--- src/rtl/stream_mux_pkg.sv ---
// Shared definitions for the stream multiplexer: selection-mode encoding
// and the select/grant width helper.
package stream_mux_pkg;

  typedef enum logic {
    MODE_FIXED = 1'b0,
    MODE_RR    = 1'b1
  } mode_e;

  // Width of a channel index; never narrower than one bit.
  function automatic int sel_width(input int n_ch);
    return (n_ch > 1) ? $clog2(n_ch) : 1;
  endfunction

endpackage

--- src/rtl/stream_mux_rr_arbiter.sv ---
// Combinational rotate-priority search: finds the first requesting channel
// starting just after ptr_i and wrapping around. Holds no state.
module rr_arbiter
  import stream_mux_pkg::*;
#(
  parameter int N_CH  = 4,
  parameter int SEL_W = sel_width(N_CH)
) (
  input  logic [N_CH-1:0]  req_i,
  input  logic [SEL_W-1:0] ptr_i,
  output logic [SEL_W-1:0] gnt_o,
  output logic             any_o
);

  // Walk ptr+1, ptr+2, ... mod N_CH and latch the first request seen.
  always_comb begin
    logic [SEL_W-1:0] idx;
    gnt_o = '0;
    any_o = 1'b0;
    idx   = '0;
    for (int off = 1; off <= N_CH; off++) begin
      idx = SEL_W'((int'(ptr_i) + off) % N_CH);
      if (!any_o && req_i[idx]) begin
        any_o = 1'b1;
        gnt_o = idx;
      end
    end
  end

endmodule

--- src/rtl/stream_mux_rr.sv ---
// N-channel stream multiplexer with a registered output stage. Selects one
// producer per cycle either from an external index (fixed mode) or by
// round-robin arbitration, and forwards its data into a single output slot.
//
// Handshake: a beat moves on a channel in the cycle where both its valid and
// ready are high. Producers must hold valid/data stable until accepted; the
// consumer takes the output beat when out_valid_o && out_ready_i. Ready never
// depends combinationally on any data bus.
module stream_mux_rr
  import stream_mux_pkg::*;
#(
  parameter int N_CH  = 4,
  parameter int W     = 8,
  parameter int SEL_W = sel_width(N_CH)
) (
  input  logic              clk_i,
  input  logic              rst_i,
  input  logic [N_CH*W-1:0] in_data_i,
  input  logic [N_CH-1:0]   in_valid_i,
  output logic [N_CH-1:0]   in_ready_o,
  input  logic              mode_i,
  input  logic [SEL_W-1:0]  sel_i,
  output logic [W-1:0]      out_data_o,
  output logic              out_valid_o,
  input  logic              out_ready_i,
  output logic [SEL_W-1:0]  grant_o
);

  logic [W-1:0]     out_data_q, out_data_d;
  logic             out_valid_q, out_valid_d;
  logic [SEL_W-1:0] grant_q, grant_d;
  logic [SEL_W-1:0] ptr_q, ptr_d;

  logic [SEL_W-1:0] rr_gnt;
  logic             rr_any;
  logic             load_en;
  logic             sel_ok;
  logic [SEL_W-1:0] cand_idx;
  logic             cand_ok;
  logic             xfer;

  rr_arbiter #(
    .N_CH (N_CH),
    .SEL_W(SEL_W)
  ) u_arb (
    .req_i(in_valid_i),
    .ptr_i(ptr_q),
    .gnt_o(rr_gnt),
    .any_o(rr_any)
  );

  // Pick the candidate channel and drive the one-hot (or zero) ready vector.
  always_comb begin
    load_en    = !out_valid_q || out_ready_i;
    sel_ok     = int'(sel_i) < N_CH;
    cand_idx   = '0;
    cand_ok    = 1'b0;
    in_ready_o = '0;
    if (mode_e'(mode_i) == MODE_RR) begin
      cand_idx = rr_gnt;
      cand_ok  = rr_any;
    end else begin
      cand_idx = sel_i;
      cand_ok  = sel_ok;
    end
    for (int c = 0; c < N_CH; c++) begin
      in_ready_o[c] = load_en && cand_ok && (int'(cand_idx) == c);
    end
  end

  // Next-state for the output slot and the round-robin pointer.
  always_comb begin
    xfer        = cand_ok && load_en && in_valid_i[cand_idx];
    out_data_d  = out_data_q;
    out_valid_d = out_valid_q;
    grant_d     = grant_q;
    ptr_d       = ptr_q;
    if (xfer) begin
      out_data_d  = in_data_i[int'(cand_idx)*W +: W];
      out_valid_d = 1'b1;
      grant_d     = cand_idx;
      ptr_d       = cand_idx;
    end else if (out_ready_i) begin
      out_valid_d = 1'b0;
    end
  end

  // State registers; pointer resets to the last channel so channel 0 wins first.
  always_ff @(posedge clk_i or posedge rst_i) begin
    if (rst_i) begin
      out_data_q  <= '0;
      out_valid_q <= 1'b0;
      grant_q     <= '0;
      ptr_q       <= SEL_W'(N_CH - 1);
    end else begin
      out_data_q  <= out_data_d;
      out_valid_q <= out_valid_d;
      grant_q     <= grant_d;
      ptr_q       <= ptr_d;
    end
  end

  assign out_data_o  = out_data_q;
  assign out_valid_o = out_valid_q;
  assign grant_o     = grant_q;

endmodule

--- config.mk ---
export PLATFORM = asap7
export DESIGN_NAME = stream_mux_rr
export DESIGN_NICKNAME = d
export VERILOG_FILES = /design/src/rtl/stream_mux_pkg.sv /design/src/rtl/stream_mux_rr_arbiter.sv /design/src/rtl/stream_mux_rr.sv
export SDC_FILE = /design/constraint.sdc
export NUM_CORES = 1
export LEC_CHECK = 0
export BUFFER_PORTS_ARGS = -buffer_cell BUFx2_ASAP7_75t_R
export CAP_MARGIN = 20
export CORE_UTILIZATION = 39
export CORNER = BC
export DETAILED_ROUTE_END_ITERATION = 8
export HOLD_SLACK_MARGIN = 5.0
export PLACE_DENSITY = 0.79
export SLEW_MARGIN = 20
export SYNTH_ARGS = -nofsm -noshare
export SYNTH_HDL_FRONTEND = slang
export SYNTH_SLANG_ARGS = --single-unit
--- constraint.sdc ---
# times in ps, capacitances in fF
create_clock -name clk_i -period 250 [get_ports clk_i]
set_input_delay 50 -clock clk_i [delete_from_list [all_inputs] [get_ports clk_i]]
set_output_delay 50 -clock clk_i [all_outputs]
set_load 5 [all_outputs]
# [Word-level counts from Yosys, hierarchy flattened]
# Index checks and enable logic that the tools add are counted.
[classes] magnitude_cmp=5 muxes=22 n_mul=0 eq_ne=3 div=0 shift=1 n_bitwise=0 n_addsub=4 n_reduce_logical=16
[op_table] operator="variable part select 32 x 6 -> 8 bit" count=1
[op_table] operator="< comparator 2 x 3 -> 1 bit, second input constant" count=5
[op_table] operator="2-to-1 mux 1 bit" count=12
[op_table] operator="binary-select mux 1 bit (select 2 bit)" count=5
[op_table] operator="2-to-1 mux 2 bit" count=5
[op_table] operator="logical AND 1 bit" count=9
[op_table] operator="adder 2 x 1 -> 2 bit, second input constant" count=2
[op_table] operator="adder 2 bit, second input constant" count=2
[op_table] operator="== test 2 bit, second input constant" count=2
[op_table] operator="logical NOT 1 bit" count=4
[op_table] operator="== test 2 x 1 -> 1 bit, second input constant" count=1
[op_table] operator="logical NOT 2 bit" count=1
[op_table] operator="nonzero test 2 bit" count=1
[op_table] operator="logical OR 1 bit" count=1
[word_totals] ram_bits=0 romBits=0 regBits=13 output_inout_bits=15 memories=0 word_cells=55 latch_bits=0

# [Longest topological paths before layout]
[logic_depth] word_depth=18 ltp_mapped=11 depth_no_buf=8

# [By module]
# From an unflattened synthesis, not the netlist that was laid out.
[hier_totals] hier_cells=142 hier_area_um2=19.639
[by_module_without_submodules] mod="stream_mux_rr" area_each_um2=18.342 n_inst=1 cells_per_inst=126
[by_module_without_submodules] mod="rr_arbiter" area_each_um2=1.298 n_inst=1 cells_per_inst=16

# [Worst setup path after synthesis]
# No wires, ideal clock.
[synth_path] kind="input -> output" start="input port in_valid_i[1]" end="output port in_ready_o[0]" required_ps=200.0 cell_stages=7 arrival_ps=218.9 path_buffers=3 slack_ps=-18.9 path_cell_list="BUFx2 OA211x2 OA211x2 NOR3x2 BUFx2 BUFx2 AND3x1"
[synth_via] elab_chain_cells=15 word_cells_on_any_way=27
[synth_lines] element="start, declared" line_no="stream_mux_rr.sv:19" text="input logic [N_CH-1:0] in_valid_i,"
[synth_lines] element="binary-select mux 1 bit (select 2 bit)" line_no="stream_mux_rr_arbiter.sv:23" text="if (!any_o && req_i[idx]) begin"
[synth_lines] element="2-to-1 mux 1 bit (not written as such)" line_no="stream_mux_rr_arbiter.sv:23"
[synth_lines] element="2-to-1 mux 1 bit" line_no="stream_mux_rr_arbiter.sv:23"
[synth_lines] element="logical NOT 1 bit" line_no="stream_mux_rr_arbiter.sv:23"
[synth_lines] element="logical AND 1 bit" line_no="stream_mux_rr_arbiter.sv:23"
[synth_lines] element="2-to-1 mux 1 bit" line_no="stream_mux_rr_arbiter.sv:23"
[synth_lines] element="logical NOT 1 bit" line_no="stream_mux_rr_arbiter.sv:23"
[synth_lines] element="logical AND 1 bit" line_no="stream_mux_rr_arbiter.sv:23"
[synth_lines] element="2-to-1 mux 1 bit" line_no="stream_mux_rr_arbiter.sv:23"
[synth_lines] element="logical NOT 1 bit" line_no="stream_mux_rr_arbiter.sv:23"
[synth_lines] element="logical AND 1 bit" line_no="stream_mux_rr_arbiter.sv:23"
[synth_lines] element="2-to-1 mux 2 bit / 2-to-1 mux 1 bit (equally long branches)" line_no="stream_mux_rr_arbiter.sv:23"
[synth_lines] element="2-to-1 mux 2 bit / 2-to-1 mux 1 bit (equally long branches)" line_no="stream_mux_rr.sv:59" text="if (mode_e'(mode_i) == MODE_RR) begin"
[synth_lines] element="logical NOT 2 bit / logical AND 1 bit (equally long branches)" line_no="stream_mux_rr.sv:67" text="in_ready_o[c] = load_en && cand_ok && (int'(cand_idx) == c);"
[synth_lines] element="logical AND 1 bit *" line_no="stream_mux_rr.sv:67"
[synth_lines] element="end, declared" line_no="stream_mux_rr.sv:20" text="output logic [N_CH-1:0] in_ready_o,"
# Every way passes the cells marked *; elsewhere a longest branch is shown, timed or not. The select of a mux whose other input is x is not followed.

# [Worst setup path after layout]
[layout_path] start="register ptr_q[0]" end="output port in_ready_o[3]"
[layout_via] elab_chain_cells=16 word_cells_on_any_way=31
[layout_lines] element="start, declared" line_no="stream_mux_rr.sv:32" text="logic [SEL_W-1:0] ptr_q, ptr_d;"
[layout_lines] element="start signal, assigned" line_no="stream_mux_rr.sv:94" text="ptr_q <= SEL_W'(N_CH - 1);"
[layout_lines] element="start signal, assigned" line_no="stream_mux_rr.sv:99" text="ptr_q <= ptr_d;"
[layout_lines] element="adder 2 x 1 -> 2 bit" line_no="stream_mux_rr_arbiter.sv:22" text="idx = SEL_W'((int'(ptr_i) + off) % N_CH);"
[layout_lines] element="binary-select mux 1 bit (select 2 bit)" line_no="stream_mux_rr_arbiter.sv:23"
[layout_lines] element="2-to-1 mux 1 bit (not written as such)" line_no="stream_mux_rr_arbiter.sv:23"
[layout_lines] element="2-to-1 mux 1 bit" line_no="stream_mux_rr_arbiter.sv:23"
[layout_lines] element="logical NOT 1 bit" line_no="stream_mux_rr_arbiter.sv:23"
[layout_lines] element="logical AND 1 bit" line_no="stream_mux_rr_arbiter.sv:23"
[layout_lines] element="2-to-1 mux 1 bit" line_no="stream_mux_rr_arbiter.sv:23"
[layout_lines] element="logical NOT 1 bit" line_no="stream_mux_rr_arbiter.sv:23"
[layout_lines] element="logical AND 1 bit" line_no="stream_mux_rr_arbiter.sv:23"
[layout_lines] element="2-to-1 mux 1 bit" line_no="stream_mux_rr_arbiter.sv:23"
[layout_lines] element="logical NOT 1 bit" line_no="stream_mux_rr_arbiter.sv:23"
[layout_lines] element="logical AND 1 bit" line_no="stream_mux_rr_arbiter.sv:23"
[layout_lines] element="2-to-1 mux 2 bit / 2-to-1 mux 1 bit (equally long branches)" line_no="stream_mux_rr_arbiter.sv:23"
[layout_lines] element="2-to-1 mux 2 bit / 2-to-1 mux 1 bit (equally long branches)" line_no="stream_mux_rr.sv:59"
[layout_lines] element="== test 2 x 1 -> 1 bit / logical AND 1 bit (equally long branches)" line_no="stream_mux_rr.sv:67"
[layout_lines] element="logical AND 1 bit *" line_no="stream_mux_rr.sv:67"
# Marks and branches as above.

==> results_dict.tcl <==
set metrics [dict create \
    num-fill-cells 250 \
    p_per_area_nw_per_um2 29300 \
    setup_viol 10 \
    hold_class "in2async" \
    outcome "complete, but fails checks" \
    criticalPathCategory "reg2out" \
    numCtsBuffers 3 \
    crit_fanout 5 \
    hpwl_um 360 \
    slew_viol_final 0 \
    vias 1756 \
    antenna_cells 0 \
    synth_seq_cells 13 \
    tightest_slew_ps 85.2 \
    root_buffer "BUFx2" \
    finalHoldViolCount 0 \
    drv_cap 0 \
    arrival_ps 222 \
    drc 0 \
    register_area_um2 4.93 \
    die_area_um2 79.5 \
    grt_max_degree 14 \
    coreArea_um2 46.3 \
    end_kind "output port" \
    wl_per_cell_um 1.50 \
    cpMostUsedCell "BUFx6f" \
    grt_usage_pct 7.08 \
    nNetsFinal 290 \
    drtIter0Drc 45 \
    ys_async_sr_fraction_pct 100 \
    holdWs_ps 35.3 \
    dr.pass1.iters 3 \
    violations "setup timing" \
    grt_pass1_vias 1656 \
    fmaxAchievable_mhz 3680 \
    slew_headroom_pct 73.4 \
    netlist_area_um2 18.6 \
    ctsLongestPathBuffers 2 \
    placed_cell_area_um2 25.9 \
    cts_max_level 1 \
    clock-sinks 13 \
    ir_drop_mv 5.46 \
    reg2regPathDepth 11 \
    synth_area_per_cell_um2 0.121 \
    syn_inst 154 \
    routabilityCongestion 0.491 \
    vias_per_cell 5.91 \
    port_buffers 56 \
    r2r_end "out_data_o[4]" \
    drive_gt1_share_pct 57.1 \
    start_util_pct 40.3 \
    dp_cells 283 \
    num_rows 25 \
    cts_tree "done" \
    drt-total-wl_um 445 \
    startpoint_type "flip-flop" \
    die_w_um 8.91 \
    r2r-start "ptr_q[0]" \
    r2r_slack_ps -3 \
    yosysWarnings 1 \
    synth.distinct_cells 27 \
    grt_pass1_wl_um 728 \
    rsz0062_at_grt "yes" \
    slowest_delay_ps 48 \
    min_period_ps 272 \
    final_cells 297 \
    utilization_pct 60.7 \
    ant_nets 0 \
    slowest_stage "DFFASRHQNx1" \
    path_cells "BUFx6f -> BUFx6f -> AND2x4 -> OA211x2 -> OR3x1 -> AND3x2 -> BUFx6f" \
    finalWorstSetupSlack_ps -21.6 \
    overflow 0 \
    clk_latency_ps 30 \
    yosysSeqAreaShare_pct 26.4 \
    period_share_pct 109 \
    clkTransAtPathRegs_ps 17 \
    p_leak_uw 0.0163 \
    die_h_um 8.91 \
    fin_skew_ps 1.88 \
    cp.required_ps 200 \
    multi_input_area_um2 11.7 \
    final_cell_area_um2 28.1 \
    ios 57 \
    setup_tns_ps -92.6 \
    synthFlopType "DFFASRHQNx1" \
    area_growth_syn_to_layout_pct 50.6 \
]
## flip-flops by register name (all words and copies together) (netlist names)
register,flops
out_data_o,8
grant_o,2
ptr_q,2
out_valid_o,1
## cell usage after synthesis, types with 2 or more instances
library cell  instances  area, µm²
AND2x2               11      0.962
AND3x1                4      0.350
AO21x1                3      0.262
AO221x1               8       1.17
AO32x1                2      0.233
AOI21x1               9       1.05
BUFx2                 6      0.437
BUFx6f                5      0.729
DFFASRHQNx1          13       4.93
INVx1                26       1.14
NAND2x1              13       1.14
NOR2x1                2      0.175
OA211x2              15       1.75
OA21x2                3      0.306
OAI21x1              13       1.52
OR2x2                 5      0.437
OR3x1                 4      0.350
OR4x1                 3      0.306
## through the flow
stage               setup slack, ps  power, µW
finish                        -21.6        822
global route                  -29.2        852
CTS                           -19.8        802
detailed placement            -3.10        700
global placement              -2.31        695
floorplan                     0.443        578
## area by class of cell
cell class	count	area share, %
clock buffer	4	1.04
tie	13	2.02
tap	50	5.19
multi-input combinational	102	41.7
inverter	27	4.36
timing repair buffer	88	28.1
sequential	13	17.5
## critical path: cells and delay by family, from the launching register on
kind	cells	cell delay, ps
flops	1	48
buf+inv	3	48
compound gates	1	31
simple gates	3	60
## power by group
part | switching [µW] | internal, µW | total [µW] | leakage, µW
sequential | 30.3 | 138 | 168 | 0.00151
clock | 24.7 | 21.3 | 45.9 | 0.000174
combinational | 306 | 302 | 608 | 0.0146
total | 361 | 461 | 822 | 0.0163
## layer usage
| layer | routed length, µm | GRT usage [%] |
|---|---|---|
| M2 | 166 | 16.4 |
| M3 | 198 | 13.2 |
| M4 | 49 | 2.10 |
| M5 | 31 | 2.86 |
| M6 | 0 | 0 |
| M7 | 0 | 0 |
## cell usage in the layout, fill, tap and decap left out, types with 3 or more instances in the layout
cell / instances
AND2x2: 10
AND3x2: 4
AO221x1: 8
AOI21x1: 9
BUFx2: 56
BUFx3: 21
BUFx6f: 13
DFFASRHQNx1: 13
INVx1: 26
NAND2x1: 10
NAND2x2: 3
OA211x2: 15
OA21x2: 3
OAI21x1: 13
OR2x2: 5
OR3x1: 4
OR4x1: 3
TIEHIx1: 13
## worst max path at each step
stage / cells past startpoint / start / to
finish: 7 / ptr_q[0] / in_ready_o[3]
global route: 7 / ptr_q[0] / in_ready_o[3]
CTS: 8 / ptr_q[0] / in_ready_o[1]
detailed placement: 10 / in_valid_i[2] / out_data_o[4]
global placement: 8 / in_valid_i[3] / in_ready_o[0]
floorplan: 7 / in_valid_i[1] / in_ready_o[0]
## kinds of logic (layout without fill, tap and decap cells)
| group | after synthesis | after routing | share of synthesized area, % |
|---|---|---|---|
| simple gates | 47 | 47 | 25.3 |
| buf+inv | 38 | 119 | 12.8 |
| other cells | 1 | 13 | 0.235 |
| compound gates | 55 | 55 | 35.3 |
| flops | 13 | 13 | 26.4 |
## what timing repair did
action | in CTS | in global routing
resized for setup | 23 | 6
pin swaps | 11 | 9
setup buffers | 5 | 3
gates cloned | 1 | 2
endpoints found under the setup margin | 4 | 15
hold buffers | 0 | 0
(Power assumes the default switching activity.)
